File: src/rtl/drp_pkg.sv
// Shared types and constants for the DRP reconfiguration master.
// Op codes, response error codes, FSM state encoding and the RMW merge helper.
package drp_pkg;

    localparam int unsigned DRP_ADDR_W = 7;
    localparam int unsigned DRP_DATA_W = 16;

    typedef enum logic [1:0] {
        OpRead  = 2'b00,
        OpWrite = 2'b01,
        OpRmw   = 2'b10,
        OpRsvd  = 2'b11
    } drp_op_e;

    typedef enum logic [1:0] {
        ErrOk   = 2'b00,
        ErrDrdy = 2'b01,
        ErrLock = 2'b10
    } drp_err_e;

    typedef enum logic [3:0] {
        StIdle,
        StRstAssert,
        StRdReq,
        StRdWait,
        StWrReq,
        StWrWait,
        StRstRelease,
        StLockWait,
        StResp
    } drp_state_e;

    // Mask bit 1 keeps the old register bit, 0 takes the new data bit.
    function automatic logic [DRP_DATA_W-1:0] rmw_merge(
        input logic [DRP_DATA_W-1:0] old_word,
        input logic [DRP_DATA_W-1:0] new_word,
        input logic [DRP_DATA_W-1:0] keep_mask
    );
        return (old_word & keep_mask) | (new_word & ~keep_mask);
    endfunction

endpackage

File: src/rtl/drp_wait_timer.sv
// Saturating wait-cycle counter shared by the DRDY and LOCKED timeouts.
// o_last flags the cycle on which the count of elapsed wait cycles reaches i_limit.
module drp_wait_timer #(
    parameter int unsigned CNT_W = 16
) (
    input  logic             i_clk,
    input  logic             i_rstn,
    input  logic             i_clear,
    input  logic             i_en,
    input  logic [CNT_W-1:0] i_limit,
    output logic             o_last
);

    logic [CNT_W-1:0] r_count;
    logic [CNT_W:0]   w_next;

    always_ff @(posedge i_clk) begin
        if (!i_rstn) begin
            r_count <= '0;
        end else if (i_clear) begin
            r_count <= '0;
        end else if (i_en && (r_count != {CNT_W{1'b1}})) begin
            r_count <= r_count + 1'b1;
        end
    end

    // The current wait cycle counts too, so compare count+1 against the limit.
    assign w_next = {1'b0, r_count} + {{CNT_W{1'b0}}, 1'b1};
    assign o_last = (w_next >= {1'b0, i_limit});

endmodule

File: src/rtl/drp_reconf_master.sv
// DRP initiator: turns one read/write/RMW request into DRP accesses, optionally
// holding the PLL in reset around writes and waiting for lock before responding.
module drp_reconf_master
    import drp_pkg::*;
#(
    parameter int unsigned TIMEOUT      = 1024,
    parameter int unsigned LOCK_TIMEOUT = 65535,
    parameter int unsigned HOLD_RST     = 1
) (
    input  logic                  i_dclk,
    input  logic                  i_rstn,
    input  logic                  i_req_valid,
    output logic                  o_req_ready,
    input  logic [1:0]            i_req_op,
    input  logic [DRP_ADDR_W-1:0] i_req_addr,
    input  logic [DRP_DATA_W-1:0] i_req_data,
    input  logic [DRP_DATA_W-1:0] i_req_mask,
    output logic                  o_resp_valid,
    output logic [DRP_DATA_W-1:0] o_resp_data,
    output logic [1:0]            o_resp_err,
    output logic [DRP_ADDR_W-1:0] o_daddr,
    output logic                  o_den,
    output logic                  o_dwe,
    output logic [DRP_DATA_W-1:0] o_di,
    input  logic [DRP_DATA_W-1:0] i_do,
    input  logic                  i_drdy,
    output logic                  o_pll_rst,
    input  logic                  i_locked
);

    localparam int unsigned MaxLim = (TIMEOUT > LOCK_TIMEOUT) ? TIMEOUT : LOCK_TIMEOUT;
    localparam int unsigned CntW   = $clog2(MaxLim + 1);

    drp_state_e            r_state;
    drp_op_e               r_op;
    logic [DRP_ADDR_W-1:0] r_addr;
    logic [DRP_DATA_W-1:0] r_data;
    logic [DRP_DATA_W-1:0] r_mask;
    logic                  r_req_ready;
    logic                  r_resp_valid;
    logic [DRP_DATA_W-1:0] r_resp_data;
    logic [1:0]            r_resp_err;
    logic [DRP_ADDR_W-1:0] r_daddr;
    logic                  r_den;
    logic                  r_dwe;
    logic [DRP_DATA_W-1:0] r_di;
    logic                  r_pll_rst;

    logic                  w_tmr_clear;
    logic                  w_tmr_en;
    logic [CntW-1:0]       w_limit;
    logic                  w_last;
    logic [DRP_DATA_W-1:0] w_merged;
    drp_op_e               w_req_op;

    always_comb begin
        w_tmr_clear = (r_state == StRdReq) || (r_state == StWrReq) || (r_state == StRstRelease);
        w_tmr_en    = (r_state == StRdWait) || (r_state == StWrWait) || (r_state == StLockWait);
        w_limit     = (r_state == StLockWait) ? CntW'(LOCK_TIMEOUT) : CntW'(TIMEOUT);
        w_merged    = rmw_merge(i_do, r_data, r_mask);
        w_req_op    = (i_req_op == OpRsvd) ? OpRead : drp_op_e'(i_req_op);
    end

    drp_wait_timer #(
        .CNT_W (CntW)
    ) u_timer (
        .i_clk   (i_dclk),
        .i_rstn  (i_rstn),
        .i_clear (w_tmr_clear),
        .i_en    (w_tmr_en),
        .i_limit (w_limit),
        .o_last  (w_last)
    );

    always_ff @(posedge i_dclk) begin
        if (!i_rstn) begin
            r_state      <= StIdle;
            r_op         <= OpRead;
            r_addr       <= '0;
            r_data       <= '0;
            r_mask       <= '0;
            r_req_ready  <= 1'b1;
            r_resp_valid <= 1'b0;
            r_resp_data  <= '0;
            r_resp_err   <= ErrOk;
            r_daddr      <= '0;
            r_den        <= 1'b0;
            r_dwe        <= 1'b0;
            r_di         <= '0;
            r_pll_rst    <= 1'b0;
        end else begin
            // DEN/DWE are single-cycle strobes raised only on entry to a REQ state.
            r_den <= 1'b0;
            r_dwe <= 1'b0;
            unique case (r_state)
                StIdle: begin
                    if (i_req_valid) begin
                        r_req_ready <= 1'b0;
                        r_op        <= w_req_op;
                        r_addr      <= i_req_addr;
                        r_data      <= i_req_data;
                        r_mask      <= i_req_mask;
                        if ((w_req_op != OpRead) && (HOLD_RST != 0)) begin
                            r_pll_rst <= 1'b1;
                            r_state   <= StRstAssert;
                        end else if (w_req_op == OpWrite) begin
                            r_den   <= 1'b1;
                            r_dwe   <= 1'b1;
                            r_daddr <= i_req_addr;
                            r_di    <= i_req_data;
                            r_state <= StWrReq;
                        end else begin
                            r_den   <= 1'b1;
                            r_daddr <= i_req_addr;
                            r_state <= StRdReq;
                        end
                    end
                end
                StRstAssert: begin
                    r_den   <= 1'b1;
                    r_daddr <= r_addr;
                    if (r_op == OpWrite) begin
                        r_dwe   <= 1'b1;
                        r_di    <= r_data;
                        r_state <= StWrReq;
                    end else begin
                        r_state <= StRdReq;
                    end
                end
                StRdReq: r_state <= StRdWait;
                StRdWait: begin
                    if (i_drdy) begin
                        if (r_op == OpRmw) begin
                            r_den   <= 1'b1;
                            r_dwe   <= 1'b1;
                            r_daddr <= r_addr;
                            r_di    <= w_merged;
                            r_state <= StWrReq;
                        end else begin
                            r_resp_data  <= i_do;
                            r_resp_valid <= 1'b1;
                            r_resp_err   <= ErrOk;
                            r_state      <= StResp;
                        end
                    end else if (w_last) begin
                        r_pll_rst    <= 1'b0;
                        r_resp_valid <= 1'b1;
                        r_resp_err   <= ErrDrdy;
                        r_state      <= StResp;
                    end
                end
                StWrReq: r_state <= StWrWait;
                StWrWait: begin
                    if (i_drdy) begin
                        r_resp_data <= r_di;
                        if (HOLD_RST != 0) begin
                            r_pll_rst <= 1'b0;
                            r_state   <= StRstRelease;
                        end else begin
                            r_resp_valid <= 1'b1;
                            r_resp_err   <= ErrOk;
                            r_state      <= StResp;
                        end
                    end else if (w_last) begin
                        r_pll_rst    <= 1'b0;
                        r_resp_valid <= 1'b1;
                        r_resp_err   <= ErrDrdy;
                        r_state      <= StResp;
                    end
                end
                StRstRelease: r_state <= StLockWait;
                StLockWait: begin
                    if (i_locked) begin
                        r_resp_valid <= 1'b1;
                        r_resp_err   <= ErrOk;
                        r_state      <= StResp;
                    end else if (w_last) begin
                        r_resp_valid <= 1'b1;
                        r_resp_err   <= ErrLock;
                        r_state      <= StResp;
                    end
                end
                StResp: begin
                    r_resp_valid <= 1'b0;
                    r_resp_err   <= ErrOk;
                    r_req_ready  <= 1'b1;
                    r_state      <= StIdle;
                end
                default: begin
                    r_req_ready <= 1'b1;
                    r_state     <= StIdle;
                end
            endcase
        end
    end

    assign o_req_ready  = r_req_ready;
    assign o_resp_valid = r_resp_valid;
    assign o_resp_data  = r_resp_data;
    assign o_resp_err   = r_resp_err;
    assign o_daddr      = r_daddr;
    assign o_den        = r_den;
    assign o_dwe        = r_dwe;
    assign o_di         = r_di;
    assign o_pll_rst    = r_pll_rst;

endmodule

File: config.mk
export PLATFORM = ihp-sg13g2
export DESIGN_NAME = drp_reconf_master
export DESIGN_NICKNAME = d
export VERILOG_FILES = /design/src/rtl/drp_pkg.sv /design/src/rtl/drp_wait_timer.sv /design/src/rtl/drp_reconf_master.sv
export SDC_FILE = /design/constraint.sdc
export NUM_CORES = 1
export LEC_CHECK = 0
export BUFFER_PORTS_ARGS = -buffer_cell sg13g2_buf_2
export CORE_MARGIN = 35
export CORE_UTILIZATION = 25
export DETAILED_ROUTE_END_ITERATION = 8
export PLACE_DENSITY = 0.44
export SYNTH_ARGS = -nofsm -noshare
export SYNTH_HDL_FRONTEND = slang
export SYNTH_SLANG_ARGS = --single-unit
File: constraint.sdc
create_clock -name i_dclk -period 2.4 [get_ports i_dclk]
set_input_delay 0.48 -clock i_dclk [delete_from_list [all_inputs] [get_ports i_dclk]]
set_output_delay 0.48 -clock i_dclk [all_outputs]
set_load 0.005 [all_outputs]
==> results of run 1 <==
[layout make-up]
class | instances | area, um2 | area share
tie cells | 107 | 777 | 0.0603
clock buffers | 17 | 749 | 0.0582
flip-flops and latches | 107 | 5240 | 0.407
multi-input cells | 406 | 4620 | 0.359
inverters | 25 | 136 | 0.0106
repair buffers | 156 | 1330 | 0.103
clock inverters | 5 | 27.2 | 0.00211
[logic make-up after synthesis]
| logic type | count (synthesis) |
|---|---|
| other | 1 |
| buffers and inverters | 71 |
| XOR/XNOR | 14 |
| AND/OR/NAND/NOR | 227 |
| AO/OA/AOI/OAI | 77 |
| multiplexers | 88 |
| flip-flops | 107 |
[placed cells by master (no fill, tap or decap), types with 24 or more instances in the layout]
| cell | n |
|---|---|
| inv_1 | 30 |
| buf_1 | 49 |
| nor2_1 | 24 |
| buf_2 | 107 |
| nor2b_1 | 25 |
| nand3_1 | 41 |
| and2_1 | 66 |
| o21ai_1 | 48 |
| dfrbpq_1 | 107 |
| tiehi | 107 |
| mux2_1 | 87 |
[power groups by stage]
stage | combinational (uW) | clock, uW | sequential [uW]
6_report | 470 | 1540 | 2590
5_1_grt | 530 | 1670 | 2600
4_1_cts | 482 | 1600 | 2590
3_5_place_dp | 480 | 0 | 2610
3_3_place_gp | 483 | 0 | 2610
2_1_floorplan | 349 | 0 | 2590
[sequential cells by signal (all words and copies together), names as in the netlist, 2 cells and up]
register and flops:
r_addr 7, o_di 16, o_resp_err 2, r_data 16, o_daddr 7, u_timer.r_count 16
r_state 4, r_op 2, r_mask 16, o_resp_data 16
[cells in the mapped netlist, types with 2 or more instances]
| cell | n | share of area |
|---|---|---|
| a21o_1 | 3 | 0.0036 |
| a21oi_1 | 16 | 0.014 |
| a21oi_2 | 2 | 0.0028 |
| a221oi_1 | 3 | 0.0041 |
| a22oi_1 | 5 | 0.0052 |
| and2_1 | 66 | 0.057 |
| and3_1 | 5 | 0.0060 |
| and4_2 | 2 | 0.0031 |
| buf_1 | 22 | 0.015 |
| buf_2 | 8 | 0.0069 |
| buf_4 | 9 | 0.012 |
| buf_8 | 7 | 0.016 |
| dfrbpq_1 | 107 | 0.50 |
| inv_1 | 25 | 0.013 |
| mux2_1 | 87 | 0.15 |
| nand2_1 | 21 | 0.014 |
| nand2b_1 | 10 | 0.0086 |
| nand3_1 | 41 | 0.035 |
| nand4_1 | 10 | 0.010 |
| nor2_1 | 24 | 0.017 |
| nor2b_1 | 25 | 0.022 |
| nor3_1 | 9 | 0.0078 |
| nor4_1 | 4 | 0.0041 |
| o21ai_1 | 48 | 0.041 |
| or2_1 | 3 | 0.0026 |
| xnor2_1 | 4 | 0.0055 |
| xor2_1 | 10 | 0.014 |
[per-stage QoR]
stage               cells  utilization  setup slack [ns]  cell area [um2]  hold slack (ns)
floorplan             691            -              1.05            11300            0.278
global placement      801        0.295             0.636            12100            0.305
detailed placement    801        0.295             0.639            12100            0.306
CTS                   823        0.314             0.726            12900            0.315
global route          823        0.314             0.598            12900            0.328
finish                823        0.314             0.768            12900            0.307
[per-layer routing]
metal,track usage,vias to the layer above,share of wire
Metal5,0,-,0
Metal3,0.0737,32,0.47
Metal4,0,0,0.0083
Metal1,-,2441,-
Metal2,0.0987,1866,0.52
[worst max path at each step]
stage,startpoint,to,slack [ns],depth (start not counted)
floorplan,i_drdy,o_resp_data[10]$_SDFFE_PN0P_,1.05,6
global placement,i_req_valid,r_mask[8]$_SDFFE_PN0P_,0.64,6
detailed placement,i_req_valid,r_data[11]$_SDFFE_PN0P_,0.64,6
CTS,r_state[1]$_SDFFE_PN0P_,r_mask[8]$_SDFFE_PN0P_,0.73,6
global route,r_state[3]$_SDFFE_PN0P_,o_resp_data[3]$_SDFFE_PN0P_,0.60,7
finish,r_state[3]$_SDFFE_PN0P_,o_resp_data[5]$_SDFFE_PN0P_,0.77,7
[critical path, stage by stage, from the launching register on]
cell,delay (ns)
dfrbpq_1,0.25
nor2b_1,0.15
nand2_1,0.12
nor2_1,0.33
buf_1,0.28
mux2_1,0.21
mux2_1,0.11
and2_1,0.07
==> results.py, run 1 <==
metrics = {
    "cells_and_area": {
        "drive_gt1_frac": 0.163,
        "n_fill_cell": 2754,
        "area_growth_pct": 22.3,
        "diodes": 0,
        "fin_nets": 882,
    },
    "logic_synthesis": {
        "synth-simple-area-share": 0.197,
        "synthFlopType": "dfrbpq_1",
        "synth_cell_type_count": 36,
        "synth_compound_area_frac": 0.0708,
        "syn_area_per_cell_um2": 18.0,
        "yosysWarnings": 1,
        "synth_cells": 585,
        "synthMuxAreaShare": 0.152,
        "ys_ff_latch": 107,
        "synth_xor_area_frac": 0.0193,
        "ys_seq_area_frac": 0.498,
        "synth_comb_area_leader": "simple AND/OR/NAND/NOR gates",
        "synth_area_um2": 10500,
    },
    "cts": {
        "cts.clk_slew.worst_paths_ns": 0.03,
        "cts_tree": "built",
        "insertion_delay_ns": 0.31,
        "clock_path_buffers": 2,
        "cts_sinks": 107,
        "ctsHoldBuffers": 0,
        "cts_root_buf": "buf_8",
        "cts-htree-levels": 4,
        "cts-resized-gates": 0,
        "cts_setup_buffers": 0,
        "cts-buffers-inserted": 17,
    },
    "drt": {
        "vias": 4339,
        "wirelength_mm": 24.2,
        "wl_metal2_mm": 12.6,
        "firstDrtPassIters": 4,
        "avgRoutedWirePerCell_um": 29.4,
        "ant_nets": 0,
        "metal3WireLength_mm": 11.4,
        "dr_wl_metal4_um": 201,
        "drc": 0,
        "drtIter0Drc": 127,
        "routed_via_density": 5.27,
    },
    "floorplanning": {
        "die_area_um2": 75800,
        "die_y_um": 275,
        "nWellTaps": 0,
        "core_area_um2": 41100,
        "die_w_um": 275,
        "start_util": 0.256,
        "row_count": 53,
        "io_pins": 108,
    },
    "global_route": {
        "antenna_found_initial": 0,
        "grt_overflow": 0,
        "grt_max_degree": 17,
        "grt_pass1_vias": 4709,
        "gr-usage-all-layers": 0.0426,
        "grt_pass1_wl_mm": 35.5,
    },
    "power": {
        "p_int_uw": 3790,
        "p_leak_uw": 1.81,
        "swShare": 0.175,
        "seqPwrFrac": 0.563,
        "p_sw_uw": 805,
        "pwr_density_cell_nw_per_um2": 357,
        "combPwrFrac": 0.102,
        "power.share.clock": 0.335,
        "ir_drop_mv": 4.11,
        "finalPower_uw": 4600,
    },
    "timing": {
        "setup_tns_ns": 0,
        "relSlewSlack": 0.814,
        "tightest_slew_ns": 0.467,
        "final.period_utilization": 0.680,
        "drv_fanout": 1,
        "slew_violations": 0,
        "timing.fmax_ghz": 0.613,
        "rsz0062_at_grt": "no",
        "setup_viol": 0,
        "period_minus_slack_ns": 1.63,
        "clock_skew_ns": 0.0204,
        "final-hold-violation-count": 0,
    },
    "critical_path": {
        "regToRegStartpoint": "r_state[3]$_SDFFE_PN0P_",
        "path_class": "flop to flop",
        "reg2reg_depth": 7,
        "r2r-end": "o_resp_data[5]$_SDFFE_PN0P_",
        "path_max_fanout": 8,
        "arrival_ns": 1.83,
        "crit_path_start_kind": "flop",
        "rrSetupSlack_ns": 0.77,
        "end_kind": "flop",
        "cp.required_ns": 2.59,
    },
    "hold_path": {
        "min_path_type": "flop to flop",
        "whs_endpoint": "o_resp_err[1]$_SDFFE_PN0P_",
        "hold_depth": 2,
        "hold_path_startpoint": "o_resp_err[1]$_SDFFE_PN0P_",
    },
    "run_status": {
        "violations": "max-fanout violations",
        "status": "complete, but fails checks",
    },
    "place": {
        "gp_congestion": 0.530,
        "port_buffers": 107,
        "dp_hpwl_mm": 19.8,
    },
    "flow_run": {
        "drv_cap": 0,
    },
}
No activity file was read; power rests on OpenSTA's default activity.
==> run 2, diff against run 1 <==
clock period = 1.7 ns   (was 2.4 ns; I/O delays follow)
==> run 2 against run 1 <==
The run still ends with max-fanout violations unresolved; critical path depth down 1; maximum frequency increased by 5.9%; final cell count increased by 1.2%; die area stayed put; register-to-register slack worse by 0.61 ns; worst setup slack got worse by 0.61 ns; clock skew down 0.0082 ns; global-route usage is 0.069 points lower; routed wire length is 0.56% lower; worst hold slack lost 0.058 ns; sequential share of layout area is 0.42 points lower; critical path type unchanged; critical endpoint is now r_state[1]$_SDFFE_PN0P_; largest cell class unchanged.
==> results.py, run 2 (synthesis gave the netlist of run 1 again) <==
metrics = {
    "run_status": {
        "status": "complete, but fails checks",
        "violations": "max-fanout violations",
    },
    "timing": {
        "drv_fanout": 1,
        "tightest_slew_ns": 0.571,
        "relSlewSlack": 0.772,
        "setup_viol": 0,
        "final-hold-violation-count": 0,
        "final.period_utilization": 0.906,
        "clock_skew_ns": 0.0122,
        "setup_tns_ns": 0,
        "rsz0062_at_grt": "no",
        "timing.fmax_ghz": 0.649,
        "slew_violations": 0,
        "period_minus_slack_ns": 1.54,
    },
    "cells_and_area": {
        "final_cells": 833,
        "final_cell_mix": "114 x buf_2, 107 x dfrbpq_1, 107 x tiehi",
        "diodes": 0,
        "n_fill_cell": 2782,
        "area_growth_pct": 23.5,
        "drive_gt1_frac": 0.175,
        "final_common_cell": "buf_2",
        "fin_nets": 892,
    },
    "drt": {
        "ant_nets": 0,
        "avgRoutedWirePerCell_um": 28.9,
        "drtIter0Drc": 138,
        "routed_via_density": 5.16,
        "vias": 4301,
        "firstDrtPassIters": 4,
        "wirelength_mm": 24.0,
        "drc": 0,
    },
    "global_route": {
        "gr-usage-all-layers": 0.0419,
        "grt_overflow": 0,
        "grt_pass1_wl_mm": 35.0,
        "antenna_found_initial": 0,
        "grt_pass1_vias": 4619,
        "grt_max_degree": 17,
    },
    "place": {
        "port_buffers": 107,
        "gp_congestion": 0.530,
        "dp_hpwl_mm": 19.7,
        "dp.cells": 810,
    },
    "cts": {
        "cts_sinks": 107,
        "insertion_delay_ns": 0.30,
        "clock_path_buffers": 2,
        "ctsHoldBuffers": 0,
        "cts-buffers-inserted": 17,
        "cts_tree": "built",
        "cts_root_buf": "buf_8",
        "cts-htree-levels": 4,
        "cts.clk_slew.worst_paths_ns": 0.03,
    },
    "power": {
        "pwr_density_cell_nw_per_um2": 500,
        "ir_drop_mv": 12.9,
        "p_leak_uw": 1.80,
    },
    "floorplanning": {
        "nWellTaps": 0,
        "core_area_um2": 41100,
        "start_util": 0.256,
        "io_pins": 108,
        "die_w_um": 275,
        "row_count": 53,
        "die_area_um2": 75800,
        "die_y_um": 275,
    },
    "critical_path": {
        "crit_path_start_kind": "flop",
        "cpMostUsedCell": "o21ai_1",
        "cp.required_ns": 1.87,
        "r2r-end": "r_state[1]$_SDFFE_PN0P_",
        "rrSetupSlack_ns": 0.16,
        "arrival_ns": 1.71,
        "worstPathCellList": "and4_1 > nand4_1 > a21o_1 > o21ai_1 > nand2b_2 > o21ai_1",
        "max_stage_delay_ns": 0.31,
        "reg2reg_depth": 6,
        "path_max_fanout": 6,
        "critPathLaunch": "u_timer.r_count[6]$_SDFFE_PP0P_",
        "path_class": "flop to flop",
        "regToRegStartpoint": "u_timer.r_count[6]$_SDFFE_PP0P_",
        "worst_path_max_delay_cell": "nand4_1",
        "end_kind": "flop",
    },
    "hold_path": {
        "whs_endpoint": "r_op[0]$_SDFFE_PN0P_",
        "hold_path_startpoint": "i_req_op[1]",
        "min_path_type": "input port to flop",
        "hold_depth": 4,
    },
    "flow_run": {
        "drv_cap": 0,
    },
}
[run 2: cell types whose count changed in the layout (fill, tap and decap cells not counted), sizes merged]
cell / previous run / this run
buf: 173 / 183
[run 2: routing by layer]
metal / global-route usage / vias to the layer above / wire, um
Metal1: - / 2463 / -
Metal3: 0.0737 / 13 / 11400
Metal4: 0 / 0 / 61
Metal2: 0.0956 / 1825 / 12600
Metal5: 0 / - / 0
[run 2: worst max-delay path: cells and delay by family, from the launching register on]
kind,cells,cell delay (ns)
flip-flops,1,0.22
AND/OR/NAND/NOR,3,0.73
AO/OA/AOI/OAI,3,0.46
[run 2: what timing repair did]
action | 4_1_cts | 5_1_grt
endpoints found under the hold margin | 0 | 0
endpoints found under the setup margin | 0 | 12
setup buffers | 0 | 1
resized for setup | 0 | 2
[run 2: per-stage QoR]
stage | power (uW) | hold slack, ns | util | setup WS, ns | cell area (um2)
floorplan | 4150 | 0.278 | - | 0.411 | 11300
global placement | 4380 | 0.301 | 0.297 | 0.0965 | 12200
detailed placement | 4370 | 0.304 | 0.297 | 0.138 | 12200
CTS | 6590 | 0.234 | 0.316 | 0.134 | 13000
global route | 6750 | 0.223 | 0.317 | 0.00947 | 13000
finish | 6500 | 0.250 | 0.317 | 0.159 | 13000
[run 2: worst max-delay path by stage]
stage	cells past startpoint	slack [ns]	end
CTS	9	0.13	o_di[4]$_SDFFE_PN0P_
finish	6	0.16	r_state[1]$_SDFFE_PN0P_
floorplan	10	0.41	o_resp_data[10]$_SDFFE_PN0P_
global route	6	0.009	o_resp_err[0]$_SDFFE_PN0P_
global placement	7	0.1	r_mask[8]$_SDFFE_PN0P_
detailed placement	9	0.14	o_di[4]$_SDFFE_PN0P_
[run 2: cell type report]
type                    instances  area [um2]  area share
flip-flops and latches        107        5240       0.403
tie cells                     107         777      0.0597
multi-input cells             406        4620       0.355
inverters                      25         138      0.0106
repair buffers                166        1460       0.112
clock inverters                 5        27.2     0.00209
clock buffers                  17         749      0.0576
[run 2: power breakdown]
part | internal, uW | switching, uW
Clock | 1420 | 751
Sequential | 3590 | 61.8
Combinational | 355 | 321
==> run 3, diff against run 2 <==
BUFFER_PORTS_ARGS = not set   (was -buffer_cell sg13g2_buf_2)
DONT_BUFFER_PORTS = 1   (was not set)
PLACE_DENSITY = 0.41   (was 0.44)
==> run 3 against run 2 <==
The flow still finishes with violations (max-fanout violations); register-to-register slack barely moved; worst hold slack got worse by 0.12 ns; cell area fell by 8.5%; routed wire length fell by 0.46%; worst setup slack improved by 0.0041 ns; critical path depth did not move; utilization fell by 2.7 points; largest power group unchanged; highest routed layer unchanged.
==> results.py, run 3 (synthesis gave the netlist of run 1 again) <==
metrics = {
    "cells_and_area": {
        "register_area_um2": 5240,
        "n_fill_cell": 2749,
        "multiInputGateArea_um2": 4620,
        "drive_gt1_frac": 0.0496,
        "area_growth_pct": 13.0,
        "final_cell_mix": "107 x dfrbpq_1, 107 x tiehi, 87 x mux2_1",
        "fin_nets": 765,
        "diodes": 0,
    },
    "floorplanning": {
        "die_area_um2": 75800,
        "io_pins": 108,
        "row_count": 53,
        "core_area_um2": 41100,
        "nWellTaps": 0,
        "die_y_um": 275,
        "die_w_um": 275,
        "start_util": 0.256,
    },
    "timing": {
        "final-hold-violation-count": 0,
        "setup_tns_ns": 0,
        "setup_viol": 0,
        "drv_fanout": 1,
        "relSlewSlack": 0.806,
        "final.period_utilization": 0.904,
        "period_minus_slack_ns": 1.54,
        "rsz0062_at_grt": "no",
        "timing.fmax_ghz": 0.651,
        "clock_skew_ns": 0.0144,
        "slew_violations": 0,
        "hold_ws_ns": 0.131,
        "tightest_slew_ns": 0.487,
    },
    "flow_run": {
        "drv_cap": 0,
    },
    "hold_path": {
        "hold_path_startpoint": "i_rstn",
        "hold_depth": 1,
        "min_path_type": "input port to flop",
        "whs_endpoint": "o_daddr[5]$_SDFFE_PN0P_",
    },
    "cts": {
        "cts-htree-levels": 4,
        "cts_setup_buffers": 0,
        "cts-resized-gates": 0,
        "ctsHoldBuffers": 0,
        "clock_path_buffers": 2,
        "cts.clk_slew.worst_paths_ns": 0.03,
        "insertion_delay_ns": 0.31,
        "cts-buffers-inserted": 17,
        "cts_sinks": 107,
        "cts_tree": "built",
        "cts_root_buf": "buf_8",
    },
    "global_route": {
        "grt_pass1_wl_mm": 34.8,
        "grt_pass1_vias": 4388,
        "gr-usage-all-layers": 0.0419,
        "grt_max_degree": 90,
        "antenna_found_initial": 0,
        "grt_overflow": 0,
    },
    "critical_path": {
        "path_max_fanout": 6,
        "regToRegStartpoint": "u_timer.r_count[6]$_SDFFE_PP0P_",
        "r2r-end": "o_resp_err[0]$_SDFFE_PN0P_",
        "arrival_ns": 1.69,
        "worst_path_max_delay_cell": "nand4_1",
        "rrSetupSlack_ns": 0.16,
        "end_kind": "flop",
        "reg2reg_depth": 6,
        "path_class": "flop to flop",
        "max_stage_delay_ns": 0.33,
        "worstPathCellList": "and4_1 > nand4_1 > a21o_1 > o21ai_1 > nor2b_2 > a221oi_1",
        "cp.required_ns": 1.85,
        "crit_path_start_kind": "flop",
    },
    "power": {
        "ir_drop_mv": 8.39,
        "p_leak_uw": 1.87,
        "pwr_density_cell_nw_per_um2": 539,
    },
    "run_status": {
        "status": "complete, but fails checks",
        "violations": "max-fanout violations",
    },
    "drt": {
        "drtIter0Drc": 190,
        "ant_nets": 0,
        "firstDrtPassIters": 4,
        "vias": 4140,
        "metal3WireLength_mm": 11.6,
        "drc": 0,
        "routed_via_density": 5.86,
        "dr_wl_metal4_um": 148,
        "wirelength_mm": 23.9,
        "avgRoutedWirePerCell_um": 33.9,
        "wl_metal2_mm": 12.2,
    },
    "place": {
        "dp_hpwl_mm": 19.0,
        "gp_congestion": 0.535,
        "port_buffers": 0,
    },
}
## run 3: metrics by stage
stage	setup WS, ns	power [uW]	cell area [um2]	utilization	cells
3_5_place_dp	0.210	4270	11100	0.271	684
2_1_floorplan	0.411	4150	11300	-	691
6_report	0.163	6410	11900	0.290	706
5_1_grt	0.0406	6660	11900	0.290	706
4_1_cts	0.192	6500	11900	0.290	706
3_3_place_gp	0.228	4260	11100	0.271	684
## run 3: layout make-up
cell class | count | area share
repair buffers | 39 | 0.0299
multi-input cells | 406 | 0.388
tie cells | 107 | 0.0652
clock inverters | 5 | 0.00229
inverters | 25 | 0.0114
flip-flops and latches | 107 | 0.440
clock buffers | 17 | 0.0629
## run 3: metal layers
| layer | GRT usage | up-vias | part of all wire |
|---|---|---|---|
| Metal5 | 0 | - | 0 |
| Metal4 | 0 | 0 | 0.0062 |
| Metal3 | 0.0739 | 23 | 0.48 |
| Metal2 | 0.0953 | 1906 | 0.51 |
| Metal1 | - | 2211 | - |
## run 3: power by group
part / internal, uW / total, uW / switching, uW
Sequential: 3590 / 3660 / 71.2
Combinational: 292 / 562 / 271
Clock: 1420 / 2190 / 767
## run 3: critical path, delay by kind of cell (launching register included)
kind | cells | cell delay [ns]
AOI/OAI and AO/OA | 3 | 0.52
DFF | 1 | 0.22
and+or+nand+nor | 3 | 0.66
## run 3: worst max-delay path by stage
| stage | start | end | slack (ns) |
|---|---|---|---|
| 2_1_floorplan | r_state[0]$_SDFFE_PN0P_ | o_resp_data[10]$_SDFFE_PN0P_ | 0.41 |
| 3_3_place_gp | r_state[2]$_SDFFE_PN0P_ | o_resp_data[1]$_SDFFE_PN0P_ | 0.23 |
| 3_5_place_dp | u_timer.r_count[5]$_SDFFE_PP0P_ | r_state[1]$_SDFFE_PN0P_ | 0.21 |
| 4_1_cts | u_timer.r_count[5]$_SDFFE_PP0P_ | r_state[1]$_SDFFE_PN0P_ | 0.19 |
| 5_1_grt | u_timer.r_count[5]$_SDFFE_PP0P_ | o_resp_err[0]$_SDFFE_PN0P_ | 0.04 |
| 6_report | u_timer.r_count[6]$_SDFFE_PP0P_ | o_resp_err[0]$_SDFFE_PN0P_ | 0.16 |
